===== config.mk =====
export PLATFORM = asap7
export DESIGN_NAME = mac_pe_flat
export DESIGN_NICKNAME = d
export VERILOG_FILES = /design/src/rtl/mac_pkg.sv /design/src/rtl/mac_pe_if.sv /design/src/rtl/mac_sat_add.sv /design/src/rtl/mac_pe.sv /design/src/flat_wrapper.sv
export SDC_FILE = /design/constraint.sdc
export NUM_CORES = 1
export LEC_CHECK = 0
export ABC_CLOCK_PERIOD_IN_PS = 971
export BUFFER_PORTS_ARGS = -buffer_cell BUFx2_ASAP7_75t_R
export CAP_MARGIN = 0
export CORE_ASPECT_RATIO = 1.4
export CORE_MARGIN = 1.5
export CORE_UTILIZATION = 55
export CORNER = TC
export DETAILED_ROUTE_END_ITERATION = 16
export PLACE_DENSITY = 0.8
export SYNTH_ARGS = -nofsm -noshare
export SYNTH_HDL_FRONTEND = slang
export SYNTH_SLANG_ARGS = --single-unit

===== constraint.sdc =====
# times in ps, capacitances in fF
create_clock -name clk -period 971 [get_ports clk]
set_input_delay 145.65 -clock clk [delete_from_list [all_inputs] [get_ports clk]]
set_output_delay 145.65 -clock clk [all_outputs]
set_load 1 [all_outputs]

===== src/rtl/mac_pkg.sv =====
// mac_pkg: shared FSM state encoding and default widths for the MAC processing element.
package mac_pkg;
  localparam int DATA_W_DEF = 8;
  localparam int ACC_W_DEF  = 24;
  typedef enum logic [1:0] {
    ACCUM = 2'd0,
    HOLD  = 2'd1,
    PASS  = 2'd2
  } state_e;
endpackage


===== src/rtl/mac_pe_if.sv =====
// mac_pe_if: operand/flag forwarding, psum drain chain and status bundle of one PE.
interface mac_pe_if
  import mac_pkg::*;
#(
  parameter int DATA_W = DATA_W_DEF,
  parameter int ACC_W  = ACC_W_DEF
);
  logic [DATA_W-1:0] a_in;
  logic [DATA_W-1:0] w_in;
  logic              valid_in;
  logic              first_in;
  logic              last_in;
  logic              drain_en;
  logic [ACC_W-1:0]  psum_in;
  logic              psum_valid_in;
  logic [DATA_W-1:0] a_out;
  logic [DATA_W-1:0] w_out;
  logic              valid_out;
  logic              first_out;
  logic              last_out;
  logic [ACC_W-1:0]  psum_out;
  logic              psum_valid_out;
  logic              ovf;
  logic [1:0]        state_o;
  modport master (
    output a_in, w_in, valid_in, first_in, last_in, drain_en, psum_in, psum_valid_in,
    input  a_out, w_out, valid_out, first_out, last_out, psum_out, psum_valid_out, ovf, state_o
  );
  modport slave (
    input  a_in, w_in, valid_in, first_in, last_in, drain_en, psum_in, psum_valid_in,
    output a_out, w_out, valid_out, first_out, last_out, psum_out, psum_valid_out, ovf, state_o
  );
endinterface


===== src/rtl/mac_sat_add.sv =====
// mac_sat_add: ACC_W-wide adder with overflow detect and optional clamp to the representable range.
module mac_sat_add #(
  parameter int ACC_W    = 24,
  parameter int SIGNED   = 1,
  parameter int SATURATE = 1
) (
  input  logic [ACC_W-1:0] a_i,
  input  logic [ACC_W-1:0] b_i,
  output logic [ACC_W-1:0] sum_o,
  output logic             ovf_o
);
  logic [ACC_W:0]   raw;
  logic [ACC_W-1:0] clamp;
  assign raw = {1'b0, a_i} + {1'b0, b_i};
  // signed overflow: like-signed operands producing a result of the other sign
  assign ovf_o = (SIGNED != 0) ? (a_i[ACC_W-1] == b_i[ACC_W-1] && raw[ACC_W-1] != a_i[ACC_W-1])
                               : raw[ACC_W];
  assign clamp = (SIGNED == 0) ? '1
               : a_i[ACC_W-1] ? {1'b1, {(ACC_W-1){1'b0}}} : {1'b0, {(ACC_W-1){1'b1}}};
  assign sum_o = (ovf_o && SATURATE != 0) ? clamp : raw[ACC_W-1:0];
endmodule


===== src/rtl/mac_pe.sv =====
// mac_pe: output-stationary MAC processing element; accumulates a tile, then
// hands its result into the psum drain chain.
module mac_pe
  import mac_pkg::*;
#(
  parameter int DATA_W   = DATA_W_DEF,
  parameter int ACC_W    = ACC_W_DEF,
  parameter int SIGNED   = 1,
  parameter int SATURATE = 1
) (
  input logic     clk,
  input logic     rst,
  mac_pe_if.slave pe
);
  localparam int PW = 2 * DATA_W;
  state_e               state_q, state_d;
  logic [DATA_W-1:0]    a_q, w_q;
  logic                 valid_q, first_q, last_q;
  logic [ACC_W-1:0]     acc_q, acc_d, psum_q, psum_d;
  logic                 ovf_q, ovf_d, psum_valid_q, psum_valid_d;
  logic signed [PW-1:0] prod_s;
  logic [PW-1:0]        prod_u;
  logic [ACC_W-1:0]     prod_ext, add_a, sum;
  logic                 add_ovf, accept, draining;
  assign prod_s   = PW'($signed(pe.a_in)) * PW'($signed(pe.w_in));
  assign prod_u   = PW'(pe.a_in) * PW'(pe.w_in);
  assign prod_ext = (SIGNED != 0) ? ACC_W'(prod_s) : ACC_W'(prod_u);
  assign accept   = state_q == ACCUM && pe.valid_in;
  assign draining = pe.drain_en && state_q == HOLD;
  // a tile opener adds onto zero so the product lands unmodified
  assign add_a    = pe.first_in ? '0 : acc_q;
  mac_sat_add #(
    .ACC_W   (ACC_W),
    .SIGNED  (SIGNED),
    .SATURATE(SATURATE)
  ) u_add (
    .a_i  (add_a),
    .b_i  (prod_ext),
    .sum_o(sum),
    .ovf_o(add_ovf)
  );
  always_comb begin
    acc_d        = accept ? sum : acc_q;
    ovf_d        = accept ? (add_ovf | (ovf_q & ~pe.first_in)) : ovf_q;
    psum_d       = draining ? acc_q : pe.drain_en ? pe.psum_in : psum_q;
    psum_valid_d = pe.drain_en && (draining || pe.psum_valid_in);
    state_d      = (accept && pe.last_in) ? HOLD
                 : draining ? PASS
                 : (!pe.drain_en && state_q == PASS) ? ACCUM : state_q;
  end
  always_ff @(posedge clk) begin
    if (rst) begin
      a_q          <= '0;
      w_q          <= '0;
      valid_q      <= 1'b0;
      first_q      <= 1'b0;
      last_q       <= 1'b0;
      acc_q        <= '0;
      ovf_q        <= 1'b0;
      psum_q       <= '0;
      psum_valid_q <= 1'b0;
      state_q      <= ACCUM;
    end else begin
      a_q          <= pe.a_in;
      w_q          <= pe.w_in;
      valid_q      <= pe.valid_in;
      first_q      <= pe.first_in;
      last_q       <= pe.last_in;
      acc_q        <= acc_d;
      ovf_q        <= ovf_d;
      psum_q       <= psum_d;
      psum_valid_q <= psum_valid_d;
      state_q      <= state_d;
    end
  end
  assign pe.a_out          = a_q;
  assign pe.w_out          = w_q;
  assign pe.valid_out      = valid_q;
  assign pe.first_out      = first_q;
  assign pe.last_out       = last_q;
  assign pe.psum_out       = psum_q;
  assign pe.psum_valid_out = psum_valid_q;
  assign pe.ovf            = ovf_q;
  assign pe.state_o        = state_q;
endmodule


===== src/flat_wrapper.sv =====
// flat-port wrapper written by rule: the top's interface ports become plain ports
module mac_pe_flat import mac_pkg::*;
#(
  parameter int DATA_W   = DATA_W_DEF,
  parameter int ACC_W    = ACC_W_DEF,
  parameter int SIGNED   = 1,
  parameter int SATURATE = 1
)
  (clk, rst, pe_a_in, pe_w_in, pe_valid_in, pe_first_in, pe_last_in, pe_drain_en, pe_psum_in, pe_psum_valid_in, pe_a_out, pe_w_out, pe_valid_out, pe_first_out, pe_last_out, pe_psum_out, pe_psum_valid_out, pe_ovf, pe_state_o);
  mac_pe_if #(.DATA_W(DATA_W), .ACC_W(ACC_W)) pe_i ();
  input logic clk;
  input logic rst;
  input wire logic [$bits(pe_i.a_in)-1:0] pe_a_in;
  input wire logic [$bits(pe_i.w_in)-1:0] pe_w_in;
  input wire logic [$bits(pe_i.valid_in)-1:0] pe_valid_in;
  input wire logic [$bits(pe_i.first_in)-1:0] pe_first_in;
  input wire logic [$bits(pe_i.last_in)-1:0] pe_last_in;
  input wire logic [$bits(pe_i.drain_en)-1:0] pe_drain_en;
  input wire logic [$bits(pe_i.psum_in)-1:0] pe_psum_in;
  input wire logic [$bits(pe_i.psum_valid_in)-1:0] pe_psum_valid_in;
  output wire logic [$bits(pe_i.a_out)-1:0] pe_a_out;
  output wire logic [$bits(pe_i.w_out)-1:0] pe_w_out;
  output wire logic [$bits(pe_i.valid_out)-1:0] pe_valid_out;
  output wire logic [$bits(pe_i.first_out)-1:0] pe_first_out;
  output wire logic [$bits(pe_i.last_out)-1:0] pe_last_out;
  output wire logic [$bits(pe_i.psum_out)-1:0] pe_psum_out;
  output wire logic [$bits(pe_i.psum_valid_out)-1:0] pe_psum_valid_out;
  output wire logic [$bits(pe_i.ovf)-1:0] pe_ovf;
  output wire logic [$bits(pe_i.state_o)-1:0] pe_state_o;
  assign pe_i.a_in = pe_a_in;
  assign pe_i.w_in = pe_w_in;
  assign pe_i.valid_in = pe_valid_in;
  assign pe_i.first_in = pe_first_in;
  assign pe_i.last_in = pe_last_in;
  assign pe_i.drain_en = pe_drain_en;
  assign pe_i.psum_in = pe_psum_in;
  assign pe_i.psum_valid_in = pe_psum_valid_in;
  assign pe_a_out = pe_i.a_out;
  assign pe_w_out = pe_i.w_out;
  assign pe_valid_out = pe_i.valid_out;
  assign pe_first_out = pe_i.first_out;
  assign pe_last_out = pe_i.last_out;
  assign pe_psum_out = pe_i.psum_out;
  assign pe_psum_valid_out = pe_i.psum_valid_out;
  assign pe_ovf = pe_i.ovf;
  assign pe_state_o = pe_i.state_o;
  mac_pe #(.DATA_W(DATA_W), .ACC_W(ACC_W), .SIGNED(SIGNED), .SATURATE(SATURATE)) u_core (.clk(clk), .rst(rst), .pe(pe_i));
endmodule

==> reports/qor.txt, run 1 <==
fillers: 1,059
Clock power frac: 8.6%
number of max-cap violations: 0
Total Nets Final: 1,100
Horiz. Die Dim: 14.93 µm
first-pass GRT wire length: 3.352 mm
Seq/Total Area, Yosys: 18.91%
slowest stage cell on the critical path: FAx1
Crit path buffers/inverters: 3
worst-path cell chain: BUFx2 -> AND2x2 -> XNOR2x2 -> FAx1 -> XOR2x2 -> FAx1 -> OR2x2 -> OR4x2 -> NAND2x1 -> INVx1 -> FAx1 -> INVx1 -> AO221x1 -> NAND2x1 -> FAx1 -> AO221x1 -> AOI22x1 -> MAJx2 -> AO211x2 -> AND4x1 -> OA21x2 -> NOR2x2 -> OA21x2 -> OA21x2
total number of H-tree levels: 3
commonest cells after routing, fill and taps aside: INVx1, AND2x2, BUFx2
setup violators final: 0
NetSw: 0.3646 mW
Final Max Slew Viols: 0
synthesized area per cell: 0.1181 µm²
CP Capture Type: register
Initial DRT Pass Iterations: 3
dpl hpwl: 1.645 mm
PwrDens: 6912 nW/µm²
GRT overflow: 0
Hold/Removal Path Class: reg2reg
crit path kind: in2reg
I/O Buffers: 93
synthesized instance count: 927
Synth Cell Area: 109.5 µm²
RD Place Congestion: 0.5218
vias per cell: 6.776
row count: 61
relative slew slack: 43.64%
share of cells above drive strength 1: 44.05%
Sw Ratio: 43.86%
Fin. Hold Viols: 0
Worst path depth: 24
Total Power: 0.8312 mW
RSZ-0062 raised after global routing: no
all-layer global routing usage: 8.303%
setup bufs post-CTS: 0
cts-stage hold buffer count: 0
leading area contributor after synthesis: DFFHQNx1
via count: 7,657
post-layout util: 61.46%
commonest non-fill, non-tap cell in the layout: INVx1
r2r startpoint: u_core.acc_q[0]
Yosys top cell area share: 18.91%
CTS Buf Count: 9
CTS max path bufs: 2
asr flop ratio synth: 0%
CTS Sinks: 71
r2r worst-path depth: 21
leakage: 95.48 nW
root buffer cell: BUFx4
FF+latch count, synth: 71
Core ar.: 195.7 µm²
cell mode on critical path: FAx1
area growth from synthesis to final layout: 9.813%
Synth Warn #: 1
top_reg_cell synth: DFFHQNx1
Period minus WS final: 918.2 ps
DRC: 0
Area after DPL: 118.0 µm²
run status: completed
Top Ports: 94
Starting Density: 55.97%
DRT Wirelength: 1.980 mm
worst-path maximum fanout: 24
initial drt markers: 165
Tightest Pin Transition: 180.4 ps
Worst path max stage delay: 78 ps
fin area: 120.3 µm²
die height: 19.70 µm
Tcrit/Tclk final: 94.57%
hold_ws: 66.09 ps
worst path required time: 1022 ps
crit path from: pe_w_in[0]
ant diodes: 0
Routed WL per cell: 1.752 µm
setup_tns: 0 ps
Critical Path AT: 970 ps
Yosys cell types: 44
top area cells in the synthesized netlist: DFFHQNx1, AND2x2, FAx1, XNOR2x2, INVx1
internal power: 0.4666 mW
Comb pwr share: 75.9%
PostCTS Resize Cnt: 0
clock-pin slew on the worst setup and hold paths: 29 ps
worst-skew pair later-pin latency: 66 ps
syn_nets: 1,024
delay-heaviest family, CP: adder cells
CTS tree: built
Flop pwr share: 15.5%
fmax: 1089 MHz
Worst setup SP type: primary input
vias in the first global route: 7,339
CP endpoint: u_core.pe.ovf
die area: 293.9 µm²
post-route ant nets: 0
reg-to-reg critical path endpoint: u_core.acc_q[7]
Layout Skew: 5.453 ps
pin count of the biggest net entering global routing: 34
maximum VDD drop: 2.175 mV
reg2reg setup slack: 322 ps
cells by family after synthesis:
logic type               count (synthesis)  synth area share [%]
AND/OR/NAND/NOR                        300                 25.06
AO/OA/AOI/OAI                          221                 25.26
buffers and inverters                  205                 10.17
flip-flops                              71                 18.91
adder cells (fa/ha/maj)                 67                 11.36
XOR/XNOR                                63                 9.253
synth_stat cells, types with 2 or more instances:
cell type and n:
OA22x2 3, XOR2x2 17, OA31x2 3, AOI22x1 3
OAI22x1 27, AO21x1 52, BUFx2 51, AO31x2 3
DFFHQNx1 71, NAND2x1 41, BUFx3 7, AOI211x1 23
OR3x1 25, BUFx6f 3, AND2x2 118, XNOR2x1 2
INVx1 143, AOI21x1 5, AND4x1 15, AND5x1 2
AO32x1 4, AO221x1 6, OAI21x1 18, AND3x1 21
MAJx2 17, OA21x2 51, OA211x2 10, AO22x1 2
FAx1 50, AO211x2 5, OR4x1 9, NOR2x1 31
NOR3x1 4, NAND3x1 5, XNOR2x2 44, OR2x2 25
AOI221x1 4
sequential cells by signal, indices dropped and copies added (netlist names):
signal	cells
u_core.acc_q	24
u_core.pe.a_out	8
u_core.pe.first_out	1
u_core.pe.last_out	1
u_core.pe.ovf	1
u_core.pe.psum_out	24
u_core.pe.psum_valid_out	1
u_core.pe.state_o	2
u_core.pe.valid_out	1
u_core.pe.w_out	8
power by group through the flow:
stage	Combinational, mW	Clock (mW)	Sequential, mW
final	0.631	0.0712	0.129
after global routing	0.662	0.0744	0.130
after CTS	0.632	0.0719	0.129
after detailed placement	0.631	0	0.132
after global placement	0.625	0	0.132
after floorplan	0.581	0	0.123
final cells by class:
| cell class | count | area, µm² | area share, % |
|---|---|---|---|
| flip-flops and latches | 71 | 20.70 | 17.22 |
| clock buffers | 10 | 1.356 | 1.128 |
| inverters | 143 | 6.255 | 5.201 |
| repair buffers | 127 | 9.812 | 8.160 |
| multi-input cells | 651 | 77.67 | 64.59 |
| well taps | 122 | 3.558 | 2.958 |
| clock inverters | 6 | 0.9040 | 0.7517 |
worst register-to-register path, stage delays in order (launching register included):
cell and delay, ps:
DFFHQNx1 69, NOR2x1 22, AND2x2 25, FAx1 16, INVx1 17, FAx1 22, INVx1 24, FAx1 32
OR3x1 39, MAJx2 33, NAND2x1 15, FAx1 28, AO221x1 39, AOI22x1 21, MAJx2 29, AO211x2 31
AND4x1 33, OA21x2 32, AOI21x1 23, BUFx3 39, OA21x2 28, AOI211x1 15
routing by layer:
metal	wire length, µm	track usage [%]
M6	0	0
M7	0	0
M3	1059	18.79
M5	54	1.912
M2	753	17.40
M4	112	1.777
metrics by stage:
stage	worst slack [ps]	instances
after detailed placement	-18.10	1114
after global placement	-6.181	1114
after floorplan	6.162	927
after CTS	55.47	1130
after global routing	19.59	1130
final	52.77	1130
how the worst min path moves through the flow:
stage	startpoint	end	slack [ps]	cells after the start
6_report	u_core.acc_q[8]	u_core.acc_q[8]	66	1
5_1_grt	u_core.acc_q[8]	u_core.acc_q[8]	69	1
4_1_cts	u_core.acc_q[8]	u_core.acc_q[8]	66	1
3_5_place_dp	u_core.acc_q[8]	u_core.acc_q[8]	66	1
3_3_place_gp	u_core.acc_q[8]	u_core.acc_q[8]	65	1
2_1_floorplan	u_core.acc_q[14]	u_core.acc_q[14]	63	1
No activity file was read; power rests on OpenSTA's default activity.
==> run 2: changes to the inputs <==
--- a/config.mk
+++ b/config.mk
@@ -5,6 +5,7 @@
 export SDC_FILE = /design/constraint.sdc
 export NUM_CORES = 1
 export LEC_CHECK = 0
+export ABC_AREA = 1
 export ABC_CLOCK_PERIOD_IN_PS = 971
 export BUFFER_PORTS_ARGS = -buffer_cell BUFx2_ASAP7_75t_R
 export CAP_MARGIN = 0
@@ -14,6 +15,7 @@
 export CORNER = TC
 export DETAILED_ROUTE_END_ITERATION = 16
 export PLACE_DENSITY = 0.8
+export RECOVER_POWER = 50
 export SYNTH_ARGS = -nofsm -noshare
 export SYNTH_HDL_FRONTEND = slang
 export SYNTH_SLANG_ARGS = --single-unit
==> run 2 against run 1 <==
  * Critical endpoint is now u_core.acc_q[9]
  * Register-to-register slack improved by 42 ps
  * Critical path type unchanged
  * Sequential power shrank 5%
  * Core utilization is 1.3 points lower
  * Fmax decreased by 0.48%
  * Global-route usage is 0.86 points higher
==> reports/qor.txt, run 2 <==
slowest stage cell on the critical path: FAx1 (unchanged)
dpl hpwl: 1.858 mm (was 1.645 mm)
PostCTS Resize Cnt: 0 (unchanged)
Final Max Slew Viols: 0 (unchanged)
Worst path max stage delay: 74 ps (was 78 ps)
pin count of the biggest net entering global routing: 49 (was 34)
Total Nets Final: 1,190 (was 1,100)
via count: 8,014 (was 7,657)
run status: completed (unchanged)
M2 wire length: 728 µm (was 753 µm)
CP Capture Type: register (unchanged)
worst-skew pair later-pin latency: 66 ps (about the same)
top_reg_cell synth: DFFHQNx1 (unchanged)
synthesized instance count: 1,022 (was 927)
Yosys top cell area share: 17.82% (was 18.91%)
cts-stage hold buffer count: 0 (unchanged)
all-layer global routing usage: 9.160% (was 8.303%)
Tcrit/Tclk final: 95.03% (was 94.57%)
GRT overflow: 0 (unchanged)
root buffer cell: BUFx4 (unchanged)
RD Place Congestion: 0.5524 (was 0.5218)
Critical Path AT: 975 ps (was 970 ps)
Final WS setup: 48.31 ps (was 52.77 ps)
FF+latch count, synth: 71 (unchanged)
post-route ant nets: 0 (unchanged)
Yosys cell types: 36 (was 44)
syn_nets: 1,119 (was 1,024)
commonest non-fill, non-tap cell in the layout: INVx1 (unchanged)
commonest cells after routing, fill and taps aside: INVx1, BUFx2, NAND2x1 (was INVx1, AND2x2, BUFx2)
DRT Wirelength: 2.228 mm (was 1.980 mm)
total number of H-tree levels: 3 (unchanged)
Horiz. Die Dim: 15.28 µm (was 14.93 µm)
relative slew slack: 28.04% (was 43.64%)
row count: 63 (was 61)
Layout Skew: 4.148 ps (was 5.453 ps)
worst-path maximum fanout: 16 (was 24)
share of cells above drive strength 1: 28.05% (was 44.05%)
leakage: 95.29 nW (was 95.48 nW)
Top Ports: 94 (unchanged)
Routed WL per cell: 1.820 µm (was 1.752 µm)
Fin. Hold Viols: 0 (unchanged)
CTS Sinks: 71 (unchanged)
Initial DRT Pass Iterations: 2 (was 3)
vias in the first global route: 7,831 (was 7,339)
I/O Buffers: 93 (unchanged)
vias per cell: 6.547 (was 6.776)
setup bufs post-CTS: 0 (unchanged)
Worst setup SP type: primary input (unchanged)
DRC: 0 (unchanged)
top area cells in the synthesized netlist: DFFHQNx1, FAx1, AOI21x1, XOR2x2, INVx1 (was DFFHQNx1, AND2x2, FAx1, XNOR2x2, INVx1)
CTS max path bufs: 2 (unchanged)
ant diodes: 0 (unchanged)
Period minus WS final: 922.7 ps (was 918.2 ps)
initial drt markers: 129 (was 165)
CTS Buf Count: 9 (unchanged)
first-pass GRT wire length: 3.695 mm (was 3.352 mm)
Seq/Total Area, Yosys: 17.82% (was 18.91%)
post-layout util: 60.14% (was 61.46%)
Hold/Removal Path Class: reg2reg (unchanged)
PwrDens: 7300 nW/µm² (was 6912 nW/µm²)
M3 WL post-DR: 1.239 mm (was 1.059 mm)
crit path kind: in2reg (unchanged)
asr flop ratio synth: 0% (unchanged)
# placed instances: 1,208 (was 1,114)
area growth from synthesis to final layout: 7.904% (was 9.813%)
Tightest Pin Transition: 230.3 ps (was 180.4 ps)
Synth Warn #: 1 (unchanged)
worst path required time: 1024 ps (was 1022 ps)
DP Worst Slack: -25.67 ps (was -18.10 ps)
Starting Density: 55.73% (was 55.97%)
leading area contributor after synthesis: DFFHQNx1 (unchanged)
post-route insts no fill: 1,224 (was 1,130)
fmax: 1084 MHz (was 1089 MHz)
clock-pin slew on the worst setup and hold paths: 27 ps (was 29 ps)
CTS tree: built (unchanged)
Core ar.: 208.5 µm² (was 195.7 µm²)
fillers: 1,177 (was 1,059)
Synth Cell Area: 116.2 µm² (was 109.5 µm²)
maximum VDD drop: 2.352 mV (was 2.175 mV)
synthesized area per cell: 0.1137 µm² (was 0.1181 µm²)
most numerous cell in the Yosys netlist: INVx1 (unchanged)
cell mode on critical path: INVx1 (was FAx1)
RSZ-0062 raised after global routing: no (unchanged)
die area: 308.7 µm² (was 293.9 µm²)
WL M4: 156 µm (was 112 µm)
number of max-cap violations: 0 (unchanged)
setup violators final: 0 (unchanged)
die height: 20.20 µm (was 19.70 µm)
Synth top cells by count: INVx1, NAND2x1, AOI21x1 (was INVx1, AND2x2, DFFHQNx1)
## run 2: cell count changes after synthesis, moves of 23 or more
| cell | change |
|---|---|
| BUFx2 | -25 |
| OAI21x1 | +46 |
| AOI211x1 | -23 |
| INVx1 | +54 |
| OR2x2 | -24 |
| OR3x1 | -23 |
| NOR2x1 | +50 |
| XOR2x2 | +37 |
| NAND2x1 | +48 |
| AOI21x1 | +78 |
| AND2x2 | -49 |
| XNOR2x2 | -38 |
## run 2: final timing paths
check                                       from               end  slack, ps  cells after the start
worst max-delay path                  pe_w_in[7]   u_core.acc_q[9]         48                     29
worst max register to register   u_core.acc_q[0]  u_core.acc_q[21]        364                     21
worst min-delay path            u_core.acc_q[12]  u_core.acc_q[12]         66                      2
worst min register to register  u_core.acc_q[12]  u_core.acc_q[12]         66                      2
## run 2: cell families (layout without fill, tap and decap cells)
logic type               Yosys count  after routing  synth area share (%)
adder cells (fa/ha/maj)           54             54                 9.235
AO/OA/AOI/OAI                    263            263                 25.23
XOR/XNOR                          60             60                 8.281
flip-flops                        71             71                 17.82
buffers and inverters            247            323                 11.57
AND/OR/NAND/NOR                  327            327                 27.87
## run 2: stage by stage
step	setup TNS, ps	power, mW	instance area [µm²]	hold slack [ps]
after floorplan	0	0.8021	116.2	64.43
after global placement	0	0.8406	123.3	66.01
after detailed placement	-400.2	0.8485	123.3	66.24
after CTS	0	0.9185	125.4	66.18
after global routing	0	0.9571	125.4	68.49
final	0	0.9154	125.4	66.02
## run 2: routing by layer
layer	part of all wire, %	up-vias	GRT usage (%)
M2	33	4376	18.23
M4	7.0	82	2.106
M6	0	2	0
M7	0	-	0
M1	-	3234	-
M5	4.6	2	2.977
M3	56	318	20.74
## run 2: where the power goes
part | internal (mW) | switching, mW
clock | 0.0355 | 0.0361
sequential | 0.108 | 0.0143
combinational | 0.298 | 0.423
total | 0.442 | 0.474
## run 2: cell type report
type	count	area, µm²	share of cell area [%]
Multi-Input combinational cell	704	82.06	65.44
Sequential cell	71	20.70	16.51
Inverter	203	9.083	7.244
Timing Repair Buffer	104	7.800	6.221
Tap cell	126	3.674	2.930
Clock buffer	12	1.677	1.337
Clock inverter	4	0.3937	0.3140
## run 2: worst max-delay path, delay by kind of cell
| kind | cells | cell delay [ps] |
|---|---|---|
| AOI/OAI and AO/OA | 5 | 106 |
| adders and majority gates | 4 | 208 |
| buffers and inverters | 8 | 187 |
| and+or+nand+nor | 12 | 314 |
==> run 3: changes to the inputs <==
--- a/config.mk
+++ b/config.mk
@@ -18,4 +18,6 @@
 export RECOVER_POWER = 50
 export SYNTH_ARGS = -nofsm -noshare
 export SYNTH_HDL_FRONTEND = slang
+export SYNTH_HIERARCHICAL = 1
+export SYNTH_MINIMUM_KEEP_SIZE = 0
 export SYNTH_SLANG_ARGS = --single-unit
==> run 3 against run 2 <==
  * Clock skew is 1.2 ps higher
  * Sequential cell count is the same
  * Die area down 2.9%
  * Non-clock buffer count fell by 4
  * Combinational power grew 2%
  * Total power shrank 1.1%
  * Worst hold slack better by 17 ps
  * Worst setup slack worse by 2.7 ps
  * Clock-buffer cell count is 3 lower
  * Sequential power shrank 7%
  * Register-to-register slack improved by 220 ps
  * Synthesized cell count shrank 3.9%
  * Critical endpoint is now u_core/pe.ovf
==> reports/qor.txt, run 3 <==
top_reg_cell synth: DFFHQNx1 (unchanged)
Flop pwr share: 12.5% (was 13.4%)
CTS tree: built (unchanged)
post-layout util: 60.14% (about the same)
Starting Density: 55.66% (was 55.73%)
top area cells in the synthesized netlist: DFFHQNx1, FAx1, XOR2x2, NOR2x1, OA21x2 (was DFFHQNx1, FAx1, AOI21x1, XOR2x2, INVx1)
Top Ports: 94 (unchanged)
setup bufs post-CTS: 0 (unchanged)
commonest non-fill, non-tap cell in the layout: INVx1 (unchanged)
CTS Buf Count: 9 (unchanged)
DRC: 0 (unchanged)
first-pass GRT wire length: 3.282 mm (was 3.695 mm)
Routed WL per cell: 1.673 µm (was 1.820 µm)
all-layer global routing usage: 8.234% (was 9.160%)
crit path kind: in2reg (unchanged)
DP Worst Slack: -26.59 ps (was -25.67 ps)
Hold/Removal Path Class: reg2reg (unchanged)
cts-stage hold buffer count: 0 (unchanged)
leading area contributor after synthesis: DFFHQNx1 (unchanged)
internal power: 0.4617 mW (was 0.4416 mW)
synthesized area per cell: 0.1142 µm² (was 0.1137 µm²)
FF+latch count, synth: 71 (unchanged)
Clock power frac: 6.5% (was 7.8%)
Seq/Total Area, Yosys: 18.45% (was 17.82%)
row count: 62 (was 63)
Worst setup SP type: primary input (unchanged)
vias in the first global route: 7,170 (was 7,831)
Core ar.: 201.6 µm² (was 208.5 µm²)
M2 wire length: 720 µm (was 728 µm)
Synth Cell Area: 112.2 µm² (was 116.2 µm²)
syn_nets: 1,078 (was 1,119)
setup violators final: 0 (unchanged)
Final Max Slew Viols: 0 (unchanged)
Initial DRT Pass Iterations: 3 (was 2)
Yosys cell types: 35 (was 36)
dpl hpwl: 1.692 mm (was 1.858 mm)
hold_ws: 82.56 ps (was 66.02 ps)
via count: 7,466 (was 8,014)
asr flop ratio synth: 0% (unchanged)
PwrDens: 7464 nW/µm² (was 7300 nW/µm²)
Synth Warn #: 34 (was 1)
worst-skew pair later-pin latency: 67 ps (was 66 ps)
RD Place Congestion: 0.5522 (was 0.5524)
die area: 299.9 µm² (was 308.7 µm²)
Tightest Pin Transition: 256.7 ps (was 230.3 ps)
run status: completed (unchanged)
NetSw: 0.4431 mW (was 0.4737 mW)
share of cells above drive strength 1: 37.35% (was 28.05%)
Final WS setup: 45.57 ps (was 48.31 ps)
I/O Buffers: 93 (unchanged)
root buffer cell: BUFx4 (unchanged)
Sw Ratio: 48.96% (was 51.75%)
clock-pin slew on the worst setup and hold paths: 29 ps (was 27 ps)
area growth from synthesis to final layout: 8.058% (was 7.904%)
Comb pwr share: 81.0% (was 78.8%)
ant diodes: 0 (unchanged)
number of max-cap violations: 0 (unchanged)
leakage: 96.29 nW (was 95.29 nW)
RSZ-0062 raised after global routing: no (unchanged)
Layout Skew: 5.328 ps (was 4.148 ps)
GRT overflow: 0 (unchanged)
Tcrit/Tclk final: 95.31% (was 95.03%)
relative slew slack: 19.77% (was 28.04%)
vias per cell: 6.332 (was 6.547)
total number of H-tree levels: 3 (unchanged)
PostCTS Resize Cnt: 0 (unchanged)
CTS Sinks: 71 (unchanged)
fmax: 1081 MHz (was 1084 MHz)
Horiz. Die Dim: 15.07 µm (was 15.28 µm)
Yosys top cell area share: 18.45% (was 17.82%)
pin count of the biggest net entering global routing: 62 (was 49)
Synth top cells by count: INVx1, NOR2x1, OA21x2 (was INVx1, NAND2x1, AOI21x1)
worst-path maximum fanout: 19 (was 16)
Period minus WS final: 925.4 ps (was 922.7 ps)
post-route ant nets: 0 (unchanged)
DRT Wirelength: 1.972 mm (was 2.228 mm)
Total Nets Final: 1,146 (was 1,190)
M3 WL post-DR: 1.079 mm (was 1.239 mm)
Critical Path AT: 977 ps (was 975 ps)
die height: 19.90 µm (was 20.20 µm)
CP Capture Type: register (unchanged)
worst path required time: 1023 ps (was 1024 ps)
CTS max path bufs: 2 (unchanged)
maximum VDD drop: 2.298 mV (was 2.352 mV)
Fin. Hold Viols: 0 (unchanged)
commonest cells after routing, fill and taps aside: INVx1, NOR2x1, BUFx2 (was INVx1, BUFx2, NAND2x1)
WL M4: 106 µm (was 156 µm)
initial drt markers: 106 (was 129)
most numerous cell in the Yosys netlist: INVx1 (unchanged)
fillers: 1,095 (was 1,177)
synthesized instance count: 982 (was 1,022)
[run 3: changes by cell type after synthesis, moves of 7 or more]
| cell | delta |
|---|---|
| OA21x2 | +54 |
| AOI21x1 | -40 |
| AO21x1 | -33 |
| NAND2x1 | -24 |
| NAND3x1 | -22 |
| NOR2x1 | +22 |
| AO22x1 | +20 |
| OAI22x1 | -19 |
| INVx1 | -18 |
| XNOR2x2 | +17 |
| AND2x2 | +12 |
| NOR3x1 | -9 |
| XOR2x2 | +8 |
| BUFx2 | +7 |
[run 3: cell families after synthesis]
group,count (synthesis),share of synthesized area [%]
simple gates,303,24.85
compound gates,241,23.78
buf+inv,226,10.76
xor+xnor,92,13.24
flops,71,18.45
fa+ha+maj,49,8.915
[run 3: layout make-up]
type,count,area (µm²),area share [%]
Clock buffer,9,0.9185,0.7577
Clock inverter,7,1.079,0.8900
Inverter,183,8.106,6.687
Multi-Input combinational cell,685,79.42,65.51
Sequential cell,71,20.70,17.08
Tap cell,124,3.616,2.983
Timing Repair Buffer,100,7.392,6.097
[run 3: layer usage]
layer  part of all wire, %  vias up  track usage [%]
M4                     5.4       46            1.977
M5                     3.3        0            1.924
M7                       0        -                0
M2                      37     4112            16.65
M1                       -     3062                -
M3                      55      246            18.92
M6                       0        0                0
[run 3: worst max-delay path, cell delays in order]
cell     delay (ps)
BUFx2            17
INVx1            37
NOR2x1           30
FAx1             69
FAx1             78
FAx1             57
INVx1            19
FAx1             67
XOR2x2           48
AND2x2           27
AOI21x1          15
OAI21x1          16
AND2x2           22
AO21x1           23
AOI21x1          13
BUFx3            38
XNOR2x1          37
INVx1            22
NAND2x2          22
NOR2x2           17
NAND2x1          19
INVx1            14
OAI21x1          11
AOI21x1          16
NOR2x2           14
BUFx3            33
AO21x1           23
AND2x2           20
[run 3: path summary, 6_finish.rpt]
kind,start,end,slack (ps),depth (start not counted)
worst max-delay path,pe_w_in[7],u_core/pe.ovf,46,28
worst min-delay path,u_core/pe.state_o[1],u_core/pe.state_o[0],83,2
worst max register to register,u_core/pe.state_o[1],u_core/pe.ovf,584,5
worst min register to register,u_core/pe.state_o[1],u_core/pe.state_o[0],83,2
[run 3: power groups by stage]
stage / clock network [mW] / logic [mW] / registers (mW)
after global routing: 0.0618 / 0.770 / 0.113
after detailed placement: 0 / 0.736 / 0.117
after global placement: 0 / 0.729 / 0.116
after CTS: 0.0593 / 0.737 / 0.113
final: 0.0586 / 0.733 / 0.113
after floorplan: 0 / 0.685 / 0.116
[run 3: through the flow]
stage	power (mW)	std cells	setup TNS, ps	area, µm²
after detailed placement	0.8522	1163	-501.7	119.2
final	0.9049	1179	0	121.2
after CTS	0.9089	1179	0	121.2
after global routing	0.9450	1179	0	121.2
after global placement	0.8450	1163	-46.98	119.2
after floorplan	0.8012	982	0	112.2
